===== config.mk =====
export PLATFORM = ihp-sg13g2
export DESIGN_NAME = dbg_cmd_assembler
export DESIGN_NICKNAME = d
export VERILOG_FILES = /design/src/rtl/dbg_guv_pkg.sv /design/src/rtl/dbg_cmd_fifo.sv /design/src/rtl/dbg_cmd_assembler.sv
export SDC_FILE = /design/constraint.sdc
export NUM_CORES = 1
export LEC_CHECK = 0
export BUFFER_PORTS_ARGS = -buffer_cell sg13g2_buf_2
export CELL_PAD_IN_SITES_DETAIL_PLACEMENT = 1
export CELL_PAD_IN_SITES_GLOBAL_PLACEMENT = 1
export CORE_UTILIZATION = 56
export DETAILED_ROUTE_END_ITERATION = 6
export PLACE_DENSITY_LB_ADDON = 0.2
export SYNTH_ARGS = -nofsm -noshare
export SYNTH_HDL_FRONTEND = slang
export SYNTH_HIERARCHICAL = 1
export SYNTH_SLANG_ARGS = --single-unit

===== constraint.sdc =====
create_clock -name CLOCK_50 -period 6.4 [get_ports CLOCK_50]
set_clock_uncertainty 0.1 [all_clocks]
set_input_delay 0.64 -clock CLOCK_50 [delete_from_list [all_inputs] [get_ports CLOCK_50]]
set_output_delay 0.64 -clock CLOCK_50 [all_outputs]
set_load 0.02 [all_outputs]

===== src/rtl/dbg_guv_pkg.sv =====
// Shared types and constants for the dbg_guv command path.
package dbg_guv_pkg;

    localparam int unsigned CMD_WIDTH     = 32;
    localparam int unsigned BYTES_PER_CMD = 4;
    localparam int unsigned BYTE_WIDTH    = 8;
    localparam int unsigned BCNT_W        = $clog2(BYTES_PER_CMD);
    localparam logic [BCNT_W-1:0] LAST_BYTE = BCNT_W'(BYTES_PER_CMD - 1);

    typedef logic [CMD_WIDTH-1:0] dbg_cmd_t;

    typedef enum logic {
        ASM_IDLE    = 1'b0,
        ASM_COLLECT = 1'b1
    } asm_state_e;

endpackage


===== src/rtl/dbg_cmd_fifo.sv =====
// Synchronous command FIFO with a registered head word.
// Pointers carry a wrap bit so full and empty are distinguishable.
module dbg_cmd_fifo
    import dbg_guv_pkg::*;
#(
    parameter int unsigned DEPTH = 4
) (
    input  logic     clk,
    input  logic     rst_n,
    input  logic     clear,
    input  logic     push,
    input  logic     pop,
    input  dbg_cmd_t din,
    output dbg_cmd_t head,
    output logic     full,
    output logic     empty
);

    localparam int unsigned AW = $clog2(DEPTH);
    localparam int unsigned PW = AW + 1;

    dbg_cmd_t      mem [DEPTH];
    logic [PW-1:0] wr_q, wr_d;
    logic [PW-1:0] rd_q, rd_d;
    dbg_cmd_t      head_d;
    logic          full_d, empty_d;
    logic          do_push, do_pop;

    assign do_push = push & ~full & ~clear;
    assign do_pop  = pop & ~empty & ~clear;

    // Next pointers, flags and head; the new head bypasses mem when it is being written now.
    always_comb begin
        wr_d   = wr_q;
        rd_d   = rd_q;
        head_d = head;
        if (clear) begin
            wr_d = '0;
            rd_d = '0;
        end else begin
            if (do_push) wr_d = wr_q + PW'(1);
            if (do_pop)  rd_d = rd_q + PW'(1);
        end
        empty_d = (wr_d == rd_d);
        full_d  = (wr_d[AW] != rd_d[AW]) && (wr_d[AW-1:0] == rd_d[AW-1:0]);
        if (!clear && !empty_d) begin
            if (do_push && (wr_q[AW-1:0] == rd_d[AW-1:0])) head_d = din;
            else                                           head_d = mem[rd_d[AW-1:0]];
        end
    end

    always_ff @(posedge clk) begin
        if (do_push) mem[wr_q[AW-1:0]] <= din;
    end

    always_ff @(posedge clk or negedge rst_n) begin
        if (!rst_n) begin
            wr_q  <= '0;
            rd_q  <= '0;
            head  <= '0;
            full  <= 1'b0;
            empty <= 1'b1;
        end else begin
            wr_q  <= wr_d;
            rd_q  <= rd_d;
            head  <= head_d;
            full  <= full_d;
            empty <= empty_d;
        end
    end

endmodule


===== src/rtl/dbg_cmd_assembler.sv =====
// Packs a host byte stream little-endian into 32-bit debug commands, buffers them,
// and drops a partial command whose inter-byte gap exceeds TIMEOUT_CYCLES.
module dbg_cmd_assembler
    import dbg_guv_pkg::*;
#(
    parameter int unsigned FIFO_DEPTH     = 4,
    parameter int unsigned TIMEOUT_CYCLES = 1024,
    parameter int unsigned CNT_WIDTH      = 8
) (
    input  logic                  CLOCK_50,
    input  logic                  rst,
    input  logic                  clear,
    input  logic [BYTE_WIDTH-1:0] byte_in_TDATA,
    input  logic                  byte_in_TVALID,
    output logic                  byte_in_TREADY,
    output dbg_cmd_t              cmd_out_TDATA,
    output logic                  cmd_out_TVALID,
    input  logic                  cmd_out_TREADY,
    output logic                  timeout_pulse,
    output logic [CNT_WIDTH-1:0]  drop_count
);

    localparam int unsigned       IDLE_W    = $clog2(TIMEOUT_CYCLES);
    localparam logic [IDLE_W-1:0] IDLE_LAST = IDLE_W'(TIMEOUT_CYCLES - 1);

    asm_state_e           state_q, state_d;
    logic [BCNT_W-1:0]    byte_cnt_q, byte_cnt_d;
    logic [IDLE_W-1:0]    idle_q, idle_d;
    dbg_cmd_t             shift_q, shift_d;
    logic                 rdy_en_q;
    logic                 pulse_q, pulse_d;
    logic [CNT_WIDTH-1:0] drop_q, drop_d;

    logic     fifo_full, fifo_empty, fifo_push, fifo_pop;
    dbg_cmd_t fifo_head, push_word;
    logic     byte_acc, last_byte, timeout_hit;

    // rdy_en_q holds ready low through reset and releases it at the first edge after.
    assign last_byte      = (byte_cnt_q == LAST_BYTE);
    assign byte_in_TREADY = rdy_en_q & ~clear & ~(last_byte & fifo_full);
    assign byte_acc       = byte_in_TVALID & byte_in_TREADY;
    assign timeout_hit    = (state_q == ASM_COLLECT) & ~byte_acc & (idle_q == IDLE_LAST);

    assign cmd_out_TVALID = ~fifo_empty;
    assign cmd_out_TDATA  = fifo_head;
    assign fifo_pop       = cmd_out_TVALID & cmd_out_TREADY;
    assign timeout_pulse  = pulse_q;
    assign drop_count     = drop_q;

    // Assembly state register.
    always_ff @(posedge CLOCK_50 or negedge rst) begin
        if (!rst) begin
            state_q    <= ASM_IDLE;
            byte_cnt_q <= '0;
            idle_q     <= '0;
        end else begin
            state_q    <= state_d;
            byte_cnt_q <= byte_cnt_d;
            idle_q     <= idle_d;
        end
    end

    // Next state: clear and timeout abandon the word; an accepted byte beats the timeout.
    always_comb begin
        state_d    = state_q;
        byte_cnt_d = byte_cnt_q;
        idle_d     = idle_q;
        if (clear || timeout_hit) begin
            state_d    = ASM_IDLE;
            byte_cnt_d = '0;
            idle_d     = '0;
        end else if (byte_acc) begin
            state_d    = last_byte ? ASM_IDLE : ASM_COLLECT;
            byte_cnt_d = last_byte ? '0 : byte_cnt_q + BCNT_W'(1);
            idle_d     = '0;
        end else if (state_q == ASM_COLLECT) begin
            idle_d = idle_q + IDLE_W'(1);
        end else begin
            idle_d = '0;
        end
    end

    // Outputs: byte shift, FIFO push on the last byte, timeout pulse and drop count.
    always_comb begin
        shift_d   = shift_q;
        push_word = {byte_in_TDATA, shift_q[CMD_WIDTH-1:BYTE_WIDTH]};
        fifo_push = 1'b0;
        pulse_d   = timeout_hit & ~clear;
        drop_d    = drop_q;
        if (byte_acc) begin
            shift_d   = push_word;
            fifo_push = last_byte;
        end
        if (pulse_d && (drop_q != '1)) drop_d = drop_q + CNT_WIDTH'(1);
    end

    always_ff @(posedge CLOCK_50 or negedge rst) begin
        if (!rst) begin
            shift_q  <= '0;
            pulse_q  <= 1'b0;
            drop_q   <= '0;
            rdy_en_q <= 1'b0;
        end else begin
            shift_q  <= shift_d;
            pulse_q  <= pulse_d;
            drop_q   <= drop_d;
            rdy_en_q <= 1'b1;
        end
    end

    dbg_cmd_fifo #(
        .DEPTH (FIFO_DEPTH)
    ) u_fifo (
        .clk   (CLOCK_50),
        .rst_n (rst),
        .clear (clear),
        .push  (fifo_push),
        .pop   (fifo_pop),
        .din   (push_word),
        .head  (fifo_head),
        .full  (fifo_full),
        .empty (fifo_empty)
    );

endmodule


==> results of run 1 <==
-- worst max path at each step --
stage | slack [ns] | startpoint | to | cells past startpoint
6_report | 3.16 | clear | u_fifo/head[15] | 13
2_1_floorplan | 3.86 | clear | u_fifo/head[0] | 14
3_3_place_gp | 3.06 | clear | u_fifo/head[16] | 13
5_1_grt | 3.02 | clear | u_fifo/head[15] | 13
4_1_cts | 3.18 | clear | u_fifo/head[15] | 13
3_5_place_dp | 2.88 | clear | u_fifo/head[19] | 13
-- stage by stage --
| stage | cells | total power [mW] |
|---|---|---|
| 2_1_floorplan | 767 | 1.97 |
| 3_3_place_gp | 841 | 2.01 |
| 3_5_place_dp | 841 | 2.02 |
| 4_1_cts | 875 | 3.07 |
| 5_1_grt | 875 | 3.14 |
| 6_report | 875 | 3.07 |
-- cell families (layout without fill, tap and decap cells) --
group           after synthesis  count (layout)  synth area share, %
flops                       215             215                 59.7
mux                         251             251                 29.5
simple gates                 85              85                 4.55
other cells                   2             129               0.0823
buf+inv                      54             162                 3.69
compound gates               10              10                0.576
xor+xnor                     23              23                 1.89
-- sequential cells by signal, summed over array words and instances (netlist names) --
name,flops
state_q,1
rdy_en_q,1
idle_q,10
u_fifo/full,1
u_fifo/wr_q,3
drop_count,8
u_fifo/head,32
byte_cnt_q,2
u_fifo/empty,1
timeout_pulse,1
u_fifo/rd_q,3
shift_q,24
u_fifo/mem,128
-- cells in the mapped netlist, types with 4 or more instances --
| cell type | number |
|---|---|
| mux4_1 | 32 |
| mux2_1 | 219 |
| nor4_1 | 6 |
| buf_2 | 9 |
| xnor2_1 | 11 |
| nor2_1 | 19 |
| nand2_1 | 10 |
| o21ai_1 | 5 |
| buf_8 | 5 |
| nor3_1 | 4 |
| nand3_1 | 9 |
| nand2b_1 | 5 |
| nand4_1 | 5 |
| dfrbpq_1 | 215 |
| buf_1 | 13 |
| nor2b_1 | 5 |
| buf_4 | 10 |
| and2_1 | 7 |
| inv_1 | 14 |
| xor2_1 | 12 |
-- critical path: stages --
cell and delay [ns]:
buf_2 0.08, nand3b_1 0.20, or2_1 0.25, nor2_1 0.14, nor2b_2 0.17, and4_1 0.21, xnor2_1 0.12, xor2_1 0.11
a22oi_1 0.39, buf_1 0.28, buf_1 0.24, buf_1 0.27, mux2_1 0.22
-- cell type report --
| cell class | count | share of cell area, % |
|---|---|---|
| tie cells | 129 | 4.61 |
| clock inverters | 1 | 0.0268 |
| flip-flops and latches | 215 | 51.9 |
| multi-input cells | 369 | 31.7 |
| clock buffers | 33 | 6.84 |
| inverters | 14 | 0.375 |
| repair buffers | 114 | 4.57 |
-- power by group --
| part | total [mW] | switching [mW] | internal (mW) |
|---|---|---|---|
| Clock | 1.06 | 0.372 | 0.690 |
| Sequential | 1.94 | 0.0612 | 1.88 |
| Combinational | 0.0615 | 0.0313 | 0.0302 |
-- layer usage --
layer / part of all wire (%) / GRT usage [%] / vias to the layer above
Metal5: 0 / 0 / -
Metal4: 1.7 / 0 / 0
Metal3: 42 / 13.3 / 47
Metal2: 56 / 22.1 / 2614
Metal1: - / - / 2858
==> flow_summary.ini, run 1 <==
[run_status]
status = completed

[global_route]
grt_max_degree = 9
antenna_found_initial = 0
grt_overflow = 0
grtUsageTotal_pct = 8.64
grt_pass1_wl_mm = 45.5
grt_pass1_vias = 6316

[final_layout]
nNetsFinal = 888
multi_input_area_um2 = 6430
regArea_um2 = 10500
post-route-util_pct = 65.9
antenna-diode-count = 0
drive_gt1_share_pct = 10.6
final_common_cell = mux2_1
most-common-layout-cells = 219 x mux2_1, 215 x dfrbpq_1, 129 x tiehi, 59 x buf_1, 55 x buf_2
num-fill-cells = 1608
final_area_um2 = 20300
syn2layout_area_growth_pct = 15.1

[routing]
dr_total_vias = 5519
wirelength_mm = 29.0
metal2_length_mm = 16.3
drcViolationCount = 0
wl_metal3_mm = 12.2
drt_iter0_markers = 206
firstDrtPassIters = 4
wl_per_cell_um = 33.1
wl_metal4_um = 495
antenna_left = 0
vias_per_cell = 6.31

[min_path]
hold_class = reg2reg
min_path_cells = 1
holdPathEnd = drop_count[3]
min_from = drop_count[3]

[floorplanning]
initial_core_util_pct = 57.2
rows = 46
dieArea_um2 = 45100
dieHeight_um = 212
io_pins = 56
die_w_um = 212
nWellTaps = 0
core_um2 = 30800

[setup_path]
rrSetupSlack_ns = 3.43
crit_required_ns = 6.48
path_class = in2reg
reg2regPathDepth = 12
r2r-end = u_fifo/head[15]
crit_arrival_ns = 3.32
end_kind = flop
cp_max_fo = 8
r2r_start = rdy_en_q
cp-start-kind = input pin

[timing]
finalCriticalPeriod_ns = 3.24
worst_slew_pin_slew_ns = 0.473
rsz0062_at_grt = false
hold_viol_final = 0
slew_viol_final = 0
fanout_violations = 0
setup_ws_ns = 3.16
setup_viol = 0
finalSetupTns_ns = 0
slew_headroom_pct = 81.1
fin_hold_ws_ns = 0.204
period_share_pct = 50.7
max_freq_mhz = 308

[synthesis]
ys_seq_elements = 215
netlist_instances = 640
seq_area_frac_synth_pct = 59.7
syn_area_um2 = 17600
synth.top_cell.area_share_pct = 59.7
synth_warnings = 4
yosysTopAreaCell = dfrbpq_1
synth_cell_types = 34
syn_area_per_cell_um2 = 27.5
synth-main-ff-cell = dfrbpq_1
ys_top_cells_by_area = dfrbpq_1 60%, mux2_1 23%, mux4_1 6.9%

[place]
gp_congestion = 0.470
dp_slack_ns = 2.88
placed_area_um2 = 18900
dp_hpwl_mm = 21.2
portBuffers = 55

[power]
cellLeakagePower_nw = 716
max-vdd-ir-drop_mv = 2.37
powerDensity_nw_per_um2 = 151

[cts]
cts_sinks = 215
post_cts_resized = 0
clk_path_buf_depth = 3
clk_latency_ns = 0.30
postCtsHoldBufs = 0
path_clk_slew_ns = 0.03
numCtsBuffers = 32
h-tree-depth = 2
cts_setup_buffers = 0
cts_tree = built
cts_root_buf = buf_8

[job]
max_cap_viol_count = 0
Power figures use the tool's default switching activity.
==> inputs of run 2 (changes only) <==
--- a/config.mk
+++ b/config.mk
@@ -5,10 +5,11 @@
 export SDC_FILE = /design/constraint.sdc
 export NUM_CORES = 1
 export LEC_CHECK = 0
+export ABC_AREA = 1
 export BUFFER_PORTS_ARGS = -buffer_cell sg13g2_buf_2
 export CELL_PAD_IN_SITES_DETAIL_PLACEMENT = 1
 export CELL_PAD_IN_SITES_GLOBAL_PLACEMENT = 1
-export CORE_UTILIZATION = 56
+export CORE_UTILIZATION = 48
 export DETAILED_ROUTE_END_ITERATION = 6
 export PLACE_DENSITY_LB_ADDON = 0.2
 export SYNTH_ARGS = -nofsm -noshare
==> constraint.sdc (replaced) <==
create_clock -name CLOCK_50 -period 3.4 [get_ports CLOCK_50]
set_clock_uncertainty 0.1 [all_clocks]
set_input_delay 0.34 -clock CLOCK_50 [delete_from_list [all_inputs] [get_ports CLOCK_50]]
set_output_delay 0.34 -clock CLOCK_50 [all_outputs]
set_load 0.02 [all_outputs]
==> run 2 against run 1 <==
  * Cell area is 8.9% higher
  * Worst hold slack worse by 0.049 ns
  * Worst setup slack worse by 2.3 ns
  * Synthesized cell count up 98%
  * Die area is 22% higher
  * Combinational power grew to 3.1 times the previous value
  * Sequential power is 85% higher
==> flow_summary.ini, run 2 <==
[run_status]
status = completed

[cts]
clk_latency_ns = 0.30
postCtsHoldBufs = 0
numCtsBuffers = 32
cts_tree = built
cts_setup_buffers = 0
h-tree-depth = 2
cts_root_buf = buf_8
clk_path_buf_depth = 3
cts_sinks = 215
path_clk_slew_ns = 0.03
post_cts_resized = 0

[synthesis]
syn_area_um2 = 19200
synth-main-ff-cell = dfrbpq_1
synth.most_common_cell = nand2_1
netlist_instances = 1265
ys_seq_elements = 215
ys_top_cells_by_area = dfrbpq_1 55%, nand2_1 16%, o21ai_1 8.1%
synth_common_cells = 432 x nand2_1, 215 x dfrbpq_1, 171 x o21ai_1
synth_warnings = 4
synth.top_cell.area_share_pct = 54.9
synth_cell_types = 25
yosysTopAreaCell = dfrbpq_1
syn_area_per_cell_um2 = 15.2
seq_area_frac_synth_pct = 54.9

[routing]
drcViolationCount = 0
antenna_left = 0
wl_per_cell_um = 26.2
wl_metal4_um = 797
wirelength_mm = 39.8
dr_total_vias = 8700
wl_metal3_mm = 15.5
drt_iter0_markers = 427
firstDrtPassIters = 5
vias_per_cell = 5.73
metal2_length_mm = 23.5

[setup_path]
cp-start-kind = input pin
cpMaxStageDelayCell = nand3_1
cp_top_family = simple AND/OR/NAND/NOR gates
r2r_start = byte_cnt_q[0]
crit_required_ns = 3.48
rrSetupSlack_ns = 0.85
cp_cell_sequence = buf_2 > inv_1 > and3_1 > nand2_1 > nor3_1 > nand2_2 > nor2_2 > nand3_1 > xor2_1 > nor2b_1 > nor2_2 > nand2_2 > buf_1 > buf_1 > nand2_2 > nand2_2
crit_arrival_ns = 2.66
cp_num_buf_inv = 4
max_stage_delay_ns = 0.27
setup.worst_path.start = clear
cpMostUsedCell = nand2_2
end_kind = flop
path_class = in2reg
cp_max_fo = 8

[power]
max-vdd-ir-drop_mv = 7.77
intPower_mw = 4.87
p_seq_share_pct = 61.8
cellLeakagePower_nw = 1020
switching_share_pct = 16.0
combPwrFrac_pct = 3.3
p_clk_share_pct = 35.0
p_total_mw = 5.80
powerDensity_nw_per_um2 = 262
switching_power_mw = 0.925

[global_route]
use_metal2_pct = 26.2
grt_pass1_wl_mm = 62.7
grt_max_degree = 9
grtUsageTotal_pct = 9.65
grt.metal3_usage_pct = 13.6
globalRoutemetal4Util_pct = 0.0473
antenna_found_initial = 0
grt_overflow = 0
grt-busiest-layer = Metal2
grt_pass1_vias = 9070

[timing]
slew_headroom_pct = 79.6
fin_hold_ws_ns = 0.155
setup_viol = 0
rsz0062_at_grt = false
finalCriticalPeriod_ns = 2.58
slew_viol_final = 0
period_share_pct = 76.0
worst_slew_pin_slew_ns = 0.513
max_freq_mhz = 387
fanout_violations = 0
hold_viol_final = 0
finalSetupTns_ns = 0

[floorplanning]
initial_core_util_pct = 49.0
dieHeight_um = 235
nWellTaps = 0
core_um2 = 39200
rows = 52
dieArea_um2 = 55200
die_w_um = 235
io_pins = 56

[min_path]
hold_class = in2async

[final_layout]
num-fill-cells = 2675
regArea_um2 = 10500
syn2layout_area_growth_pct = 15.3
drive_gt1_share_pct = 10.7
post-route-util_pct = 56.5
most-common-layout-cells = 432 x nand2_1, 215 x dfrbpq_1, 171 x o21ai_1, 129 x tiehi, 117 x buf_1
fin_cells = 1519
multi_input_area_um2 = 7310
nNetsFinal = 1532
final_common_cell = nand2_1
largest_register_ffs = 128
antenna-diode-count = 0

[place]
dp_hpwl_mm = 30.9
portBuffers = 55
placedCellCount = 1485
gp_congestion = 0.466

[job]
max_cap_viol_count = 0
run 2: routing by layer:
metal	vias to the layer above	share of wire (%)
Metal5	-	0
Metal3	130	39
Metal4	0	2.0
Metal2	3989	59
Metal1	4581	-
run 2: cell type report:
class / instances / area share (%)
tie cells: 129 / 4.23
inverters: 99 / 2.49
clock inverters: 1 / 0.0246
multi-input cells: 866 / 33.1
clock buffers: 33 / 6.28
flip-flops and latches: 215 / 47.6
repair buffers: 176 / 6.26
run 2: worst register-to-register path, stage by stage (launching register included):
cell,delay [ns]
dfrbpq_1,0.20
nand3_1,0.06
and3_1,0.12
nand2_1,0.08
nor3_1,0.17
nand2_2,0.10
nor2_2,0.12
nand3_1,0.27
xor2_1,0.19
nor2b_1,0.17
nor2_2,0.11
nand2_2,0.14
buf_1,0.22
buf_1,0.23
nand2_2,0.10
nand2_2,0.04
run 2: final timing paths:
path | end | cells after the start
setup / recovery | u_fifo/head[25] | 16
hold / removal | drop_count[5] | 1
setup reg to reg | u_fifo/head[25] | 15
hold reg to reg | u_fifo/mem[3][18] | 2
max in group asynchronous | shift_q[16] | 5
min in group CLOCK_50 | shift_q[25] | 3
run 2: per-stage QoR:
stage	area (um^2)	setup slack [ns]
6_report	22100	0.816
5_1_grt	22100	0.600
4_1_cts	22100	0.871
3_5_place_dp	20700	0.572
3_3_place_gp	20700	0.742
2_1_floorplan	20100	1.28
run 2: cells by family (layout without fill, tap and decap cells):
kind of cell           count (synthesis)  in the layout  synth area share [%]
buffers and inverters                182            309                  6.84
AND/OR/NAND/NOR                      664            664                  27.9
flip-flops                           215            215                  54.9
XOR/XNOR                              10             10                 0.757
other                                  2            129                0.0757
multiplexers                           8              8                 0.757
AO/OA/AOI/OAI                        184            184                  8.75
run 2: power by group through the flow:
stage          logic (mW)  clock network (mW)  registers (mW)
2_1_floorplan       0.108                   0            3.59
3_3_place_gp        0.182                   0            3.61
3_5_place_dp        0.186                   0            3.61
4_1_cts             0.188                2.05            3.58
5_1_grt             0.213                2.14            3.59
6_report            0.189                2.03            3.58
==> inputs of run 3 (changes only) <==
--- a/config.mk
+++ b/config.mk
@@ -9,7 +9,7 @@
 export BUFFER_PORTS_ARGS = -buffer_cell sg13g2_buf_2
 export CELL_PAD_IN_SITES_DETAIL_PLACEMENT = 1
 export CELL_PAD_IN_SITES_GLOBAL_PLACEMENT = 1
-export CORE_UTILIZATION = 48
+export CORE_UTILIZATION = 44
 export DETAILED_ROUTE_END_ITERATION = 6
 export PLACE_DENSITY_LB_ADDON = 0.2
 export SYNTH_ARGS = -nofsm -noshare
==> constraint.sdc (replaced) <==
create_clock -name CLOCK_50 -period 2.2 [get_ports CLOCK_50]
set_clock_uncertainty 0.1 [all_clocks]
set_input_delay 0.22 -clock CLOCK_50 [delete_from_list [all_inputs] [get_ports CLOCK_50]]
set_output_delay 0.22 -clock CLOCK_50 [all_outputs]
set_load 0.02 [all_outputs]
==> run 3 against run 2 <==
  * Register-to-register slack lost 0.72 ns
  * Die area grew 7.7%
  * Worst hold slack lost 0.12 ns
  * Power grew 54%
  * Sequential power grew 54%
  * Clock power grew 55%
  * Core utilization shrank 3.5 points
  * Combinational power grew 52%
  * Sequential cell count is the same
  * Critical path type is now reg2reg
==> flow_summary.ini, run 3 (synthesized netlist as in run 2, its figures left out) <==
[floorplanning]
die_w_um = 244
nWellTaps = 0
dieHeight_um = 244
rows = 54
initial_core_util_pct = 45.1
io_pins = 56
dieArea_um2 = 59400
core_um2 = 42500

[timing]
period_share_pct = 94.1
max_freq_mhz = 483
worst_slew_pin_slew_ns = 0.306
hold_viol_final = 0
setup_ws_ns = 0.129
slew_headroom_pct = 87.8
setup_viol = 0
finalCriticalPeriod_ns = 2.07
fanout_violations = 0
slew_viol_final = 0
finalSetupTns_ns = 0

[setup_path]
cpMostUsedCell = buf_1
crit_arrival_ns = 2.12
r2r-end = u_fifo/mem[3][22]
setup.worst_path.start = byte_cnt_q[0]
cp_cell_sequence = nand3_1 > and3_1 > nand2_1 > nor3_2 > nand2_2 > nor2_2 > nand3_1 > buf_1 > buf_1 > buf_1 > buf_1 > buf_1 > o21ai_1
cp-start-kind = flop
path_class = reg2reg
r2r_start = byte_cnt_q[0]
end_kind = flop
reg2regPathDepth = 13
cp_top_family = simple AND/OR/NAND/NOR gates
crit_required_ns = 2.25
rrSetupSlack_ns = 0.13
cpMaxStageDelayCell = dfrbpq_1
max_stage_delay_ns = 0.20
cp_num_buf_inv = 5
cp_max_fo = 8

[final_layout]
final_common_cell = nand2_1
largest_register_ffs = 128
num-fill-cells = 2921
fin_cells = 1555
antenna-diode-count = 0
syn2layout_area_growth_pct = 17.5
final_area_um2 = 22500
nNetsFinal = 1568
most-common-layout-cells = 432 x nand2_1, 215 x dfrbpq_1, 171 x o21ai_1, 129 x tiehi, 126 x buf_1
drive_gt1_share_pct = 12.3

[power]
p_seq_share_pct = 61.7
powerDensity_nw_per_um2 = 397
cellLeakagePower_nw = 1220
intPower_mw = 7.53
p_total_mw = 8.95
switching_share_pct = 15.9
combPwrFrac_pct = 3.2
max-vdd-ir-drop_mv = 16.3
p_clk_share_pct = 35.1
switching_power_mw = 1.42

[cts]
cts_tree = built
postCtsHoldBufs = 0
clk_latency_ns = 0.31
path_clk_slew_ns = 0.03
cts_root_buf = buf_8
numCtsBuffers = 32
cts_sinks = 215
clk_path_buf_depth = 3
h-tree-depth = 2

[place]
placedCellCount = 1517
placed_area_um2 = 21100
gp_congestion = 0.483
dp_hpwl_mm = 30.8
dp_slack_ns = -0.0277
portBuffers = 55

[min_path]
hold_class = in2reg
holdPathEnd = shift_q[31]
min_path_cells = 2
min_from = byte_in_TDATA[7]

[global_route]
grt_pass1_vias = 9379
grt_pass1_wl_mm = 62.8
grt_overflow = 0
grt_max_degree = 9
antenna_found_initial = 0
grtUsageTotal_pct = 8.99

[routing]
firstDrtPassIters = 5
drcViolationCount = 0
drt_iter0_markers = 353
wl_per_cell_um = 25.8
wirelength_mm = 40.1
dr_total_vias = 8728
antenna_left = 0
vias_per_cell = 5.61

[run_status]
status = completed

[job]
max_cap_viol_count = 0
==> run 3: what timing repair did <==
item / 4_1_cts / 5_1_grt
setup buffers: 0 / 4
endpoints found under the setup margin: 0 / 34
gates resized for setup: 0 / 3
==> run 3: area by class of cell <==
cell class | instances | area [um^2] | area share, %
clock inverters | 1 | 5.44 | 0.0242
repair buffers | 212 | 1790 | 7.93
multi-input cells | 866 | 7320 | 32.5
flip-flops and latches | 215 | 10500 | 46.8
tie cells | 129 | 936 | 4.16
inverters | 99 | 553 | 2.46
clock buffers | 33 | 1390 | 6.16
==> run 3: metrics by stage <==
step / hold WS, ns / utilization (%)
CTS: 0.0135 / 52.9
finish: 0.0304 / 53.0
floorplan: 0.168 / -
global placement: 0.177 / 49.6
detailed placement: 0.181 / 49.6
global route: 0.0144 / 53.0
==> run 3: per-layer routing <==
metal   track usage (%)  share of wire (%)  wire, um  vias up
Metal5                0                  0         0        -
Metal2             23.1                 57     22900     3989
Metal4           0.0220                1.3       537        0
Metal3             13.7                 42     16700       79
Metal1                -                  -         -     4660
==> run 3: how the worst max path moves through the flow <==
stage,to,slack (ns),cells after the start
after floorplan,u_fifo/head[0],0.20,17
after global routing,u_fifo/head[21],-0.05,16
final,u_fifo/mem[3][22],0.13,13
after detailed placement,u_fifo/head[5],-0.03,16
after global placement,u_fifo/head[0],0.06,15
after CTS,u_fifo/head[5],0.04,15
==> run 3: worst reg2reg max path, delay by kind of cell, from the launching register on <==
kind                   cells  stage delay, ns
AND/OR/NAND/NOR            7            0.75
flip-flops                 1            0.20
buffers and inverters      5            0.73
AO/OA/AOI/OAI              1            0.16
==> run 3: power groups by stage <==
stage               sequential, mW  combinational (mW)  clock [mW]
floorplan                     5.54               0.167           0
global placement              5.57               0.279           0
detailed placement            5.57               0.286           0
CTS                           5.53               0.288        3.17
global route                  5.54               0.327        3.31
finish                        5.52               0.288        3.14
